[src/rtl/dma_xfer_ctrl_if.sv]
// Bus and FIFO strobe bundle between the DMA transfer sequencer and its
// shared single-beat memory port / data FIFO.
interface dma_xfer_ctrl_if #(
    parameter int padd_size = 24
);
    logic                 mem_req;
    logic                 mem_we;
    logic [padd_size-1:0] mem_addr;
    logic                 mem_ack;
    logic                 fifo_wr;
    logic                 fifo_rd;

    // Sequencer side: issues beats and FIFO strobes, receives acknowledge.
    modport master (
        output mem_req,
        output mem_we,
        output mem_addr,
        input  mem_ack,
        output fifo_wr,
        output fifo_rd
    );

    // Memory/FIFO side: observes beats and strobes, returns acknowledge.
    modport slave (
        input  mem_req,
        input  mem_we,
        input  mem_addr,
        output mem_ack,
        input  fifo_wr,
        input  fifo_rd
    );
endinterface

[src/rtl/dma_xfer_ctrl.sv]
// dma_xfer_ctrl: DMA transfer sequencer. Alternates a read phase that fills
// the FIFO from memory with a write phase that drains it back to memory,
// one single-beat bus transaction at a time, until the length is used up.
module dma_xfer_ctrl #(
    parameter int padd_size = 24,
    parameter int data_size = 32,
    parameter int FIFO_AW   = 4
) (
    input  logic                 clk0,
    input  logic                 reset_n,
    input  logic                 go,
    input  logic [2:0]           size,
    input  logic [padd_size-1:0] rd_addr_in,
    input  logic [padd_size-1:0] wr_addr_in,
    input  logic [data_size-1:0] len_in,
    dma_xfer_ctrl_if.master      bus,
    output logic                 busy,
    output logic                 done,
    output logic                 reop,
    output logic                 weop,
    output logic                 err,
    output logic [data_size-1:0] remaining
);

    // Occupancy reaching this value means the FIFO is full.
    localparam logic [FIFO_AW:0] DEPTH = {1'b1, {FIFO_AW{1'b0}}};

    typedef enum logic [2:0] {
        IDLE,
        RD_REQ,
        RD_PUSH,
        WR_POP,
        WR_REQ,
        DONE
    } state_t;

    state_t               state;
    logic [padd_size-1:0] rd_addr;
    logic [padd_size-1:0] wr_addr;
    logic [data_size-1:0] rd_rem;
    logic [data_size-1:0] wr_rem;
    logic [FIFO_AW:0]     occ;
    logic [2:0]           step;

    logic [padd_size-1:0] rd_addr_nxt;
    logic [padd_size-1:0] wr_addr_nxt;
    logic [data_size-1:0] rd_rem_nxt;
    logic [data_size-1:0] wr_rem_nxt;
    logic [FIFO_AW:0]     occ_inc;

    // Exactly one of byte / half-word / word must be selected.
    function automatic logic size_ok(input logic [2:0] s);
        return (s == 3'b001) || (s == 3'b010) || (s == 3'b100);
    endfunction

    // Bytes per beat for a (valid) one-hot size code.
    function automatic logic [2:0] step_of(input logic [2:0] s);
        case (s)
            3'b001:  return 3'd1;
            3'b010:  return 3'd2;
            default: return 3'd4;
        endcase
    endfunction

    // Decrement by one beat, saturating at zero for a short final beat.
    function automatic logic [data_size-1:0] sat_dec(input logic [data_size-1:0] rem,
                                                     input logic [2:0]           st);
        if (rem < data_size'(st)) return '0;
        else                      return rem - data_size'(st);
    endfunction

    // Post-beat values; address arithmetic wraps naturally at padd_size bits.
    assign rd_addr_nxt = rd_addr + padd_size'(step);
    assign wr_addr_nxt = wr_addr + padd_size'(step);
    assign rd_rem_nxt  = sat_dec(rd_rem, step);
    assign wr_rem_nxt  = sat_dec(wr_rem, step);
    assign occ_inc     = occ + 1'b1;
    assign remaining   = wr_rem;

    // Sequencer FSM: all bus, strobe and status outputs are registered here.
    always_ff @(posedge clk0 or negedge reset_n) begin
        if (!reset_n) begin
            state        <= IDLE;
            rd_addr      <= '0;
            wr_addr      <= '0;
            rd_rem       <= '0;
            wr_rem       <= '0;
            occ          <= '0;
            step         <= '0;
            busy         <= 1'b0;
            done         <= 1'b0;
            reop         <= 1'b0;
            weop         <= 1'b0;
            err          <= 1'b0;
            bus.mem_req  <= 1'b0;
            bus.mem_we   <= 1'b0;
            bus.mem_addr <= '0;
            bus.fifo_wr  <= 1'b0;
            bus.fifo_rd  <= 1'b0;
        end else begin
            bus.fifo_wr <= 1'b0;
            bus.fifo_rd <= 1'b0;
            case (state)
                IDLE: begin
                    if (go) begin
                        if (!size_ok(size)) begin
                            err <= 1'b1;
                        end else if (len_in == '0) begin
                            // Nothing to move: report completion without touching the bus.
                            done <= 1'b1;
                            err  <= 1'b0;
                        end else begin
                            rd_addr      <= rd_addr_in;
                            wr_addr      <= wr_addr_in;
                            rd_rem       <= len_in;
                            wr_rem       <= len_in;
                            occ          <= '0;
                            step         <= step_of(size);
                            done         <= 1'b0;
                            reop         <= 1'b0;
                            weop         <= 1'b0;
                            err          <= 1'b0;
                            busy         <= 1'b1;
                            bus.mem_req  <= 1'b1;
                            bus.mem_we   <= 1'b0;
                            bus.mem_addr <= rd_addr_in;
                            state        <= RD_REQ;
                        end
                    end
                end

                RD_REQ: begin
                    // Request stays up until acknowledged, even when aborting.
                    if (bus.mem_ack) begin
                        bus.mem_req <= 1'b0;
                        if (!go) begin
                            busy  <= 1'b0;
                            state <= IDLE;
                        end else begin
                            bus.fifo_wr <= 1'b1;
                            state       <= RD_PUSH;
                        end
                    end
                end

                RD_PUSH: begin
                    occ     <= occ_inc;
                    rd_addr <= rd_addr_nxt;
                    rd_rem  <= rd_rem_nxt;
                    if (rd_rem_nxt == '0) reop <= 1'b1;
                    if (!go) begin
                        busy  <= 1'b0;
                        state <= IDLE;
                    end else if ((occ_inc < DEPTH) && (rd_rem_nxt != '0)) begin
                        bus.mem_req  <= 1'b1;
                        bus.mem_we   <= 1'b0;
                        bus.mem_addr <= rd_addr_nxt;
                        state        <= RD_REQ;
                    end else begin
                        // FIFO full or read side exhausted: switch to draining.
                        bus.fifo_rd <= 1'b1;
                        state       <= WR_POP;
                    end
                end

                WR_POP: begin
                    occ <= occ - 1'b1;
                    if (!go) begin
                        busy  <= 1'b0;
                        state <= IDLE;
                    end else begin
                        bus.mem_req  <= 1'b1;
                        bus.mem_we   <= 1'b1;
                        bus.mem_addr <= wr_addr;
                        state        <= WR_REQ;
                    end
                end

                WR_REQ: begin
                    if (bus.mem_ack) begin
                        bus.mem_req <= 1'b0;
                        bus.mem_we  <= 1'b0;
                        wr_addr     <= wr_addr_nxt;
                        wr_rem      <= wr_rem_nxt;
                        if (wr_rem_nxt == '0) begin
                            // Last beat finished: completion wins over a late abort.
                            weop  <= 1'b1;
                            busy  <= 1'b0;
                            done  <= 1'b1;
                            state <= DONE;
                        end else if (!go) begin
                            busy  <= 1'b0;
                            state <= IDLE;
                        end else if (occ != '0) begin
                            bus.fifo_rd <= 1'b1;
                            state       <= WR_POP;
                        end else begin
                            // FIFO drained with data still to read: refill.
                            bus.mem_req  <= 1'b1;
                            bus.mem_we   <= 1'b0;
                            bus.mem_addr <= rd_addr;
                            state        <= RD_REQ;
                        end
                    end
                end

                DONE: begin
                    if (!go) state <= IDLE;
                end

                default: state <= IDLE;
            endcase
        end
    end

endmodule

[src/flat_wrapper.sv]
// flat-port wrapper written by rule: the top's interface ports become plain ports
module dma_xfer_ctrl_flat 
#(
    parameter int padd_size = 24,
    parameter int data_size = 32,
    parameter int FIFO_AW   = 4
)
  (clk0, reset_n, go, size, rd_addr_in, wr_addr_in, len_in, busy, done, reop, weop, err, remaining, bus_mem_req, bus_mem_we, bus_mem_addr, bus_mem_ack, bus_fifo_wr, bus_fifo_rd);
  dma_xfer_ctrl_if #(.padd_size(padd_size)) bus_i ();
  input  logic clk0;
  input  logic reset_n;
  input  logic go;
  input  logic [2:0] size;
  input  logic [padd_size-1:0] rd_addr_in;
  input  logic [padd_size-1:0] wr_addr_in;
  input  logic [data_size-1:0] len_in;
  output logic busy;
  output logic done;
  output logic reop;
  output logic weop;
  output logic err;
  output logic [data_size-1:0] remaining;
  output wire logic [$bits(bus_i.mem_req)-1:0] bus_mem_req;
  output wire logic [$bits(bus_i.mem_we)-1:0] bus_mem_we;
  output wire logic [$bits(bus_i.mem_addr)-1:0] bus_mem_addr;
  input wire logic [$bits(bus_i.mem_ack)-1:0] bus_mem_ack;
  output wire logic [$bits(bus_i.fifo_wr)-1:0] bus_fifo_wr;
  output wire logic [$bits(bus_i.fifo_rd)-1:0] bus_fifo_rd;
  assign bus_mem_req = bus_i.mem_req;
  assign bus_mem_we = bus_i.mem_we;
  assign bus_mem_addr = bus_i.mem_addr;
  assign bus_i.mem_ack = bus_mem_ack;
  assign bus_fifo_wr = bus_i.fifo_wr;
  assign bus_fifo_rd = bus_i.fifo_rd;
  dma_xfer_ctrl #(.padd_size(padd_size), .data_size(data_size), .FIFO_AW(FIFO_AW)) u_core (.clk0(clk0), .reset_n(reset_n), .go(go), .size(size), .rd_addr_in(rd_addr_in), .wr_addr_in(wr_addr_in), .len_in(len_in), .bus(bus_i), .busy(busy), .done(done), .reop(reop), .weop(weop), .err(err), .remaining(remaining));
endmodule
[config.mk]
export PLATFORM = ihp-sg13g2
export DESIGN_NAME = dma_xfer_ctrl_flat
export DESIGN_NICKNAME = d
export VERILOG_FILES = /design/src/rtl/dma_xfer_ctrl_if.sv /design/src/rtl/dma_xfer_ctrl.sv /design/src/flat_wrapper.sv
export SDC_FILE = /design/constraint.sdc
export NUM_CORES = 1
export LEC_CHECK = 0
export ABC_AREA = 1
export BUFFER_PORTS_ARGS = -buffer_cell sg13g2_buf_4
export CAP_MARGIN = 20
export CORE_ASPECT_RATIO = 0.9
export CORE_MARGIN = 20
export CORE_UTILIZATION = 53
export DETAILED_ROUTE_END_ITERATION = 8
export HOLD_SLACK_MARGIN = 0.08
export PLACE_DENSITY = 0.78
export SLEW_MARGIN = 20
export SYNTH_ARGS = -nofsm -noshare
export SYNTH_HDL_FRONTEND = slang
export SYNTH_SLANG_ARGS = --single-unit
[constraint.sdc]
create_clock -name clk0 -period 3 [get_ports clk0]
set_clock_uncertainty 0.1 [all_clocks]
set_input_delay 0 -clock clk0 [delete_from_list [all_inputs] [get_ports clk0]]
set_output_delay 0 -clock clk0 [all_outputs]
set_load 0.02 [all_outputs]
==> out/results.ini, run 1 <==
[floorplan]
die_x_um=238
io_pins=152
chipHeight_um=219
std_cell_rows=46
dieArea_mm2=0.0521
design.core.area_mm2=0.0345
tap_cells=0
initial_core_util=0.545

[drt]
drt-wirelength-per-cell_um=27.0
via_count=11600
wl_metal3_um=21500
wl_um=49200
wl_metal2_um=24500
first_pass_iters=7
drtIter0Drc=776
ant_nets=0
viasPerCell=6.37
drc=0
wl_metal4_um=3200

[sta]
finalWorstSetupSlack_ns=-0.152
maxSlewViolCount=0
drv_fanout=1
hold_viol_final=0
slew_headroom=0.834
max_freq_mhz=317
fin_crit_ns=3.15
fin_hold_ws_ns=0.107
grt_setup_unrepaired=yes
fin_crit_sh=1.05
worst_slew_pin_slew_ns=0.417
setup_viol=29

[setup_path]
startpoint_type=flop
critPathRequiredTime_ns=3.15
path_max_fanout=5
arrival_ns=3.30
critPathKind=flop to flop
cp-end-kind=flop

[clock_tree]
clk_latency_ns=0.37
cts_buffers=49
cts_tree=built
clk_pin_slew_ns=0.03
clockRootBuffer=buf_8
clkSinkCount=156
clockBufferDepth=3
htree_levels=5

[yosys]
yosys.area.top_type=dfrbpq_1
ys_ff_latch=156
netlist_area_mm2=0.0188
synthTopCellsByArea=dfrbpq_1 41%, nand2_1 8.7%, o21ai_1 7.5%, a22oi_1 4.6%, nand3_1 4.3%
yosysUniqueCellTypes=36
synth_compound_area_frac=0.188
synth_area_per_cell_um2=13.5
ys_warn_count=1
synth_cells=1396
ys_seq_area_frac=0.407
synthSimpleGateAreaFrac=0.276
synth_comb_area_leader=simple AND/OR/NAND/NOR gates
syn-num-nets=1483
synthXorXnorAreaFrac=0.0363
yosys-mux-area-fraction=0.00203
yosysTopAreaCellShare=0.407

[run_status]
violations=fanout limit, setup timing
status=complete, but fails checks

[placement]
pre_cts_ws_ns=-0.111
port_buffers=151
hpwl_um=36900
finalWeightedCongestion=0.557

[worst_hold_path]
hold_path.class=primary input to flop

[final_layout]
fillers=1569
finish.utilization=0.725
final_common_cell=nand2_1
drive_gt1_frac=0.184
finalNetCount=1908
area_growth_pct=33.0
num_antenna_cells=0
layout_common_cells=215 x nand2_1, 189 x buf_1, 156 x o21ai_1

[job]
drv_cap=0

[power_and_ir_drop]
power_density_mw_per_mm2=489
cellLeakagePower_uw=0.798
design_power_total_uw=12200
peakVddDrop_mv=8.46

[global_routing]
grt-ovfl-total=0
grt_pass1_wl_um=75100
antenna_found_initial=0
grt_use_total=0.122
grt_max_degree=17
grt_pass1_vias=11200

## worst max-delay path, stage by stage, from the launching register on
cell and delay (ns):
dfrbpq_2 0.19, buf_2 0.09, nand2_2 0.07, a21oi_2 0.08, nor2b_2 0.05, nor3_2 0.12, nand4_1 0.20, nor3_2 0.17
nand4_1 0.21, nor3_2 0.16, nand4_1 0.21, nor2b_2 0.09, nand4_1 0.20, nor2_2 0.16, buf_2 0.12, nand2_2 0.05
nand2_1 0.04, nand2_1 0.05, nand2_1 0.06, nand2_2 0.06, nor2_2 0.11, nand2_2 0.07, nand4_1 0.07, buf_8 0.11
buf_8 0.07, nand2_1 0.05, nand2_1 0.05
## cells in the mapped netlist, drive strengths merged
cell type,n
nand2,277
dfrbpq,156
o21ai,156
inv,147
nor2,120
nand3,89
buf,82
a22oi,79
a21oi,78
nand4,44
xnor2,43
a21o,40
nor3,21
nand2b,18
nor2b,16
nor4,10
and2,6
xor2,4
a221oi,2
mux2,2
nand3b,2
or2,2
and3,1
or4,1
## worst paths after layout
kind / startpoint / to / slack [ns] / cells after the start
worst max-delay path: u_core.step[1]$_DFFE_PN0P_ / u_core.bus.mem_addr[2]$_DFFE_PN0P_ / -0.15 / 26
worst min-delay path: wr_addr_in[5] / u_core.wr_addr[5]$_DFFE_PN0P_ / 0.11 / 4
worst max register to register: u_core.step[1]$_DFFE_PN0P_ / u_core.bus.mem_addr[2]$_DFFE_PN0P_ / -0.15 / 26
worst min register to register: u_core.bus.mem_we$_DFFE_PN0P_ / u_core.bus.mem_we$_DFFE_PN0P_ / 0.19 / 2
max in group asynchronous: reset_n / u_core.rd_addr[16]$_DFFE_PN0P_ / 1.76 / 6
min in group asynchronous: reset_n / u_core.rd_rem[9]$_DFFE_PN0P_ / 0.12 / 2
## flip-flops by register name, summed over array words and instances (netlist names), 3 cells and up
name and cells:
u_core.rd_rem 32, u_core.rd_addr 24, u_core.remaining 32, u_core.occ 5
u_core.bus.mem_addr 24, u_core.wr_addr 24, u_core.state 3, u_core.step 3
## per-layer routing
metal / track usage / vias up / part of all wire
Metal5: 0 / - / 0.00022
Metal4: 0.00436 / 4 / 0.065
Metal3: 0.192 / 539 / 0.44
Metal2: 0.302 / 5373 / 0.50
Metal1: - / 5697 / -
## cell type report
cell class	count	area, um^2	area share
clock inverter	4	21.8	0.000871
timing repair buffer	456	5460	0.218
inverter	147	802	0.0321
clock buffer	49	1500	0.0602
multi-input combinational	1011	9550	0.382
sequential	156	7650	0.306
## power by group
part | total (uW) | switching, uW | internal (uW)
clock network | 2310 | 725 | 1580
registers | 4830 | 591 | 4230
logic | 5080 | 2930 | 2150
total | 12200 | 4250 | 7960
## timing repair
item	CTS	global route
setup endpoints to repair	30	40
pin swaps	10	20
setup buffers	18	20
endpoints found under the hold margin	181	0
hold buffers	91	0
gates resized for setup	11	30
## per-stage QoR
step                      instance area [um^2]  instances  setup TNS, ns
after floorplan                          18800       1396              0
after global placement                   21500       1643         -0.405
after detailed placement                 21500       1643          -2.40
after CTS                                24700       1804              0
after global routing                     25000       1823          -9.52
final                                    25000       1823          -3.42
## logic make-up after synthesis
logic type	after synthesis
xor gates and xnor gates	47
and+or+nand+nor	607
AOI/OAI and AO/OA	355
muxes	2
buffers and inverters	229
DFF	156
Note: power is estimated with default switching activity, not from simulation.
==> run 2: changes to the inputs <==
- CORE_UTILIZATION: 53 -> 59
- PLACE_DENSITY: 0.78 -> 0.83
- clock period: 3 -> 2.92 ns (I/O delays scaled with it)
==> out/results.ini, run 2 (same netlist as run 1, synthesis figures left out) <==
[run_status]
status=complete, but fails checks
violations=fanout limit, setup timing

[drt]
wl_metal4_um=5430  ; +70%
dr.max_layer_used=Metal5
via_count=12500  ; +7.6%
ant_nets=0  ; unchanged
wl_metal2_um=26500  ; +8.2%
wl_metal3_um=22300  ; +3.8%
drc=0  ; unchanged
first_pass_iters=5  ; -2
viasPerCell=6.64  ; +4.2%
wl_um=54300  ; +10%
drtIter0Drc=1100  ; +42%
drt-wirelength-per-cell_um=28.9  ; +6.9%

[sta]
max_freq_mhz=307  ; -3.3%
finalWorstSetupSlack_ns=-0.339  ; -0.187 ns
grt_setup_unrepaired=yes
worst_slew_pin_slew_ns=0.468  ; +0.0507 ns
slew_headroom=0.813  ; -0.0202
maxSlewViolCount=0  ; unchanged
fin_hold_ws_ns=0.102  ; -0.00516 ns
drv_fanout=1  ; unchanged
fin_crit_ns=3.26  ; +0.107 ns
setup_viol=34  ; +17%
hold_viol_final=0  ; unchanged
fin_crit_sh=1.12  ; +0.0654

[clock_tree]
cts_tree=built
clkSinkCount=156  ; unchanged
cts_buffers=49  ; unchanged
clk_latency_ns=0.37  ; about the same
clockRootBuffer=buf_8
clockBufferDepth=3  ; unchanged
htree_levels=5  ; unchanged
clk_pin_slew_ns=0.03  ; about the same

[final_layout]
fillers=1079  ; -31%
num_antenna_cells=0  ; unchanged
finalNetCount=1968  ; +3.1%
regArea_mm2=0.00765  ; about the same
finish.utilization=0.828  ; +0.103
layout_common_cells=237 x buf_1, 184 x nand2_1, 161 x buf_4
drive_gt1_frac=0.216  ; +0.0324
final_common_cell=buf_1
multiInputGateArea_mm2=0.00978  ; +2.4%
area_growth_pct=37.6

[placement]
port_buffers=151  ; unchanged
pre_cts_ws_ns=-0.354  ; -0.243 ns
finalWeightedCongestion=0.537  ; -3.6%
hpwl_um=37200  ; +0.96%

[power_and_ir_drop]
peakVddDrop_mv=19.0  ; +130%
power_density_mw_per_mm2=511  ; +4.6%
cellLeakagePower_uw=0.596  ; -25%

[setup_path]
startpoint_type=flop
timing.critical_path.mode_cell=nand4_1
max_stage_delay_ns=0.21  ; about the same
critPathKind=flop to flop
arrival_ns=3.41  ; +0.11 ns
critPathRequiredTime_ns=3.07  ; -0.08 ns
crit_buf_inv=6  ; +2
slowest_stage=nand4_1
cp_top_family=simple AND/OR/NAND/NOR gates
cp-end-kind=flop
path_max_fanout=5  ; unchanged

[floorplan]
dieArea_mm2=0.0477  ; -8.4%
design.core.area_mm2=0.0312  ; -9.4%
std_cell_rows=44  ; -4.3%
chipHeight_um=209  ; -4.3%
tap_cells=0  ; unchanged
initial_core_util=0.602  ; +0.0568
die_x_um=228  ; -4.3%
io_pins=152  ; unchanged

[job]
drv_cap=0  ; unchanged

[global_routing]
antenna_found_initial=0  ; unchanged
grt_use_total=0.140  ; +0.0182
grt_max_degree=17  ; unchanged
grt-ovfl-total=0  ; unchanged
grt_pass1_wl_um=78500  ; +4.6%
grt_pass1_vias=11400  ; +1.1%

[worst_hold_path]
hold_path.class=primary input to flop

==> run 2: final timing paths <==
kind,from,to,slack (ns),cells after the start
worst min-delay path,wr_addr_in[7],u_core.wr_addr[7]$_DFFE_PN0P_,0.10,4
worst min register to register,u_core.bus.mem_we$_DFFE_PN0P_,u_core.bus.mem_we$_DFFE_PN0P_,0.19,2
worst max-delay path,u_core.step[1]$_DFFE_PN0P_,u_core.bus.mem_addr[22]$_DFFE_PN0P_,-0.34,26
min in group asynchronous,reset_n,u_core.rd_rem[27]$_DFFE_PN0P_,0.26,3
worst max register to register,u_core.step[1]$_DFFE_PN0P_,u_core.bus.mem_addr[22]$_DFFE_PN0P_,-0.34,26
max in group asynchronous,reset_n,u_core.rd_addr[14]$_DFFE_PN0P_,1.65,6
==> run 2: where the power goes <==
group	switching [uW]	internal [uW]
logic	3320	2490
clock network	778	1630
registers	653	4350
==> run 2: area by class of cell <==
cell class	instances	share of cell area
Timing Repair Buffer	516	0.235
Inverter	147	0.0312
Clock buffer	49	0.0582
Multi-Input combinational cell	1011	0.379
Sequential cell	156	0.296
Clock inverter	4	0.000843
==> run 2: routing by layer <==
layer	up-vias	GRT usage
Metal1	5821	-
Metal3	859	0.209
Metal2	5794	0.355
Metal5	-	0
Metal4	22	0.0104
==> run 2: per-stage QoR <==
step	instance area (um^2)	TNS, ns	instances	total power (uW)
after floorplan	18800	0	1396	8190
after global placement	21700	-2.99	1673	9740
after detailed placement	21800	-5.82	1674	9910
after CTS	25100	-3.25	1842	12600
after global routing	25800	-15.19	1883	13800
final	25800	-8.97	1883	13200
==> run 2: worst reg2reg max path, stage by stage, from the launching register on <==
cell and delay [ns]:
dfrbpq_2 0.20, buf_2 0.08, buf_8 0.07, nand2_2 0.05
a21oi_2 0.10, nor2b_2 0.05, nor3_2 0.09, nand4_1 0.16
nor3_2 0.16, nand4_1 0.19, nor3_2 0.13, nand4_1 0.21
nor2b_2 0.11, nand4_1 0.21, nor2_2 0.14, buf_2 0.12
nand2b_2 0.05, nand2_1 0.05, nand2_2 0.08, nand2_2 0.06
nor2_2 0.06, buf_1 0.08, a21oi_2 0.16, buf_1 0.12
buf_4 0.10, nand4_1 0.15, nand2_2 0.06
==> run 2: repair_timing <==
action	4_1_cts	5_1_grt
hold buffers	90	0
endpoints found under the setup margin	31	46
gates cloned	0	0
resized for setup	21	101
endpoints found under the hold margin	189	0
setup buffers	26	49
pin swaps	18	42
==> run 3: changes to the inputs <==
- CORE_ASPECT_RATIO: 0.9 -> default
- CORE_UTILIZATION: 59 -> 53
- PLACE_DENSITY: 0.83 -> 0.78
- SKIP_LAST_GASP: default -> 1
- clock period: 2.92 -> 2.9 ns (I/O delays scaled with it)
==> out/results.ini, run 3 (same netlist as run 1, synthesis figures left out) <==
[setup_path]
slowest_stage=dfrbpq_2
critPathKind=flop to flop
path_max_fanout=8  ; +3
arrival_ns=3.53  ; +0.12 ns
critPathRequiredTime_ns=3.05  ; -0.02 ns
cp-end-kind=flop
timing.critical_path.mode_cell=buf_1
crit_buf_inv=24  ; +18
startpoint_type=flop
max_stage_delay_ns=0.23  ; +0.02 ns
cp_top_family=buffers and inverters

[floorplan]
tap_cells=0  ; unchanged
initial_core_util=0.540  ; -0.0614
std_cell_rows=49  ; +11%
dieArea_mm2=0.0521  ; +9.2%
io_pins=152  ; unchanged
chipHeight_um=228  ; +9.1%
design.core.area_mm2=0.0348  ; +11%
die_x_um=228  ; about the same

[drt]
dr.max_layer_used=Metal5
viasPerCell=6.35  ; -4.3%
wl_metal2_um=26200  ; -1.1%
drt-wirelength-per-cell_um=27.6  ; -4.3%
wl_metal4_um=5950  ; +9.6%
wl_um=54100  ; -0.45%
via_count=12400  ; -0.39%
first_pass_iters=5  ; unchanged
ant_nets=0  ; unchanged
drtIter0Drc=1056  ; -4.0%
drc=0  ; unchanged
wl_metal3_um=21900  ; -1.6%

[placement]
finalWeightedCongestion=0.533  ; -0.82%
port_buffers=151  ; unchanged
dpl_cell_area_mm2=0.0217  ; -0.27%
hpwl_um=37100  ; -0.47%

[sta]
fin_hold_ws_ns=0.113  ; +0.0119 ns
setup_viol=34  ; unchanged
maxSlewViolCount=0  ; unchanged
slew_headroom=0.826  ; +0.0131
fin_crit_ns=3.39  ; +0.129 ns
grt_setup_unrepaired=yes
fin_crit_sh=1.17  ; +0.0520
hold_viol_final=0  ; unchanged
max_freq_mhz=295  ; -3.8%
worst_slew_pin_slew_ns=0.435  ; -0.0328 ns
finalWorstSetupSlack_ns=-0.488  ; -0.149 ns
drv_fanout=1  ; unchanged

[final_layout]
layout_common_cells=320 x buf_1, 201 x nand2_1, 158 x buf_4
finalNetCount=2044  ; +3.9%
regArea_mm2=0.00765  ; about the same
drive_gt1_frac=0.193  ; -0.0227
final_area_mm2=0.0261  ; +0.89%
fillers=1497  ; +39%
num_antenna_cells=0  ; unchanged
final_common_cell=buf_1
multiInputGateArea_mm2=0.00967  ; -1.1%
area_growth_pct=38.8

[power_and_ir_drop]
peakVddDrop_mv=10.5  ; -45%
design_power_total_uw=13500  ; +2.0%
cellLeakagePower_uw=0.774  ; +30%
power_density_mw_per_mm2=517  ; +1.1%
swShare=0.360  ; +0.000690
pwr-share-comb=0.450  ; +0.011
p_int_uw=8630  ; +1.9%
switchingPower_uw=4860  ; +2.2%
clockPowerShare=0.179  ; -0.003
seq_power_share=0.372  ; -0.007

[global_routing]
antenna_found_initial=0  ; unchanged
grt_pass1_wl_um=77100  ; -1.9%
grt_max_degree=17  ; unchanged
grt_pass1_vias=11300  ; -0.24%
grt_use_total=0.127  ; -0.0126
grt-ovfl-total=0  ; unchanged

[run_status]
violations=fanout limit, setup timing
status=complete, but fails checks

[worst_hold_path]
hold_path.class=primary input to flop

[clock_tree]
clk_latency_ns=0.37  ; about the same
cts_buffers=49  ; unchanged
clockBufferDepth=3  ; unchanged
htree_levels=5  ; unchanged
clockRootBuffer=buf_8
cts_tree=built
clk_pin_slew_ns=0.03  ; about the same
clkSinkCount=156  ; unchanged

[job]
drv_cap=0  ; unchanged

[run 3: cell count changes in the layout (fill, tap and decap cells not counted), moves of 6 or more]
cell and delta:
buf_1 +83, nand2_1 +17, nand2_2 -17, nor2_1 -6
nor2_2 +6
[run 3: tightest hold or removal path, cell delays in order]
cell	delay (ns)
dlygate4sd3_1	0.36
buf_4	0.08
a21oi_1	0.07
nor2_1	0.03
[run 3: final cells by class]
class | count | share of cell area
clock buffer | 49 | 0.0577
multi-input combinational | 1011 | 0.371
sequential | 156 | 0.294
clock inverter | 4 | 0.000835
timing repair buffer | 592 | 0.246
inverter | 147 | 0.0310
[run 3: power groups by stage]
stage,clock network [uW],logic [uW],registers [uW]
finish,2410,6070,5010
floorplan,0,3230,5010
detailed placement,0,4940,4980
CTS,2400,5200,4970
global placement,0,4830,4960
global route,2520,6590,5100
[run 3: timing repair]
item                                   CTS  global route
resized for setup                       34            50
hold buffers                            91             0
endpoints found under the hold margin  177             0
setup buffers                           45           102
setup endpoints to repair               31            56
pin swaps                               33            41
[run 3: path summary, 6_finish.rpt]
kind,startpoint,end,slack (ns),depth (start not counted)
setup / recovery,u_core.step[1]$_DFFE_PN0P_,u_core.bus.mem_addr[4]$_DFFE_PN0P_,-0.49,37
hold / removal,wr_addr_in[5],u_core.wr_addr[5]$_DFFE_PN0P_,0.11,4
setup reg to reg,u_core.step[1]$_DFFE_PN0P_,u_core.bus.mem_addr[4]$_DFFE_PN0P_,-0.49,37
hold reg to reg,u_core.bus.mem_addr[11]$_DFFE_PN0P_,u_core.bus.mem_addr[11]$_DFFE_PN0P_,0.19,2
max in group asynchronous,reset_n,u_core.bus.mem_addr[19]$_DFFE_PN0P_,1.61,6
min in group asynchronous,reset_n,u_core.wr_addr[2]$_DFFE_PN0P_,0.12,2
[run 3: layer usage]
metal,up-vias,GRT usage
Metal3,848,0.188
Metal1,5966,-
Metal4,4,0.00568
Metal5,-,0
Metal2,5629,0.332
[run 3: per-stage QoR]
step / worst slack (ns) / TNS, ns / utilization / std cells
global placement: -0.00635 / -0.00635 / 0.624 / 1672
finish: -0.488 / -12.37 / 0.750 / 1959
CTS: -0.0254 / -0.0587 / 0.724 / 1860
global route: -0.647 / -18.56 / 0.750 / 1959
floorplan: 0.0345 / 0 / - / 1396
detailed placement: -0.0976 / -2.09 / 0.624 / 1672
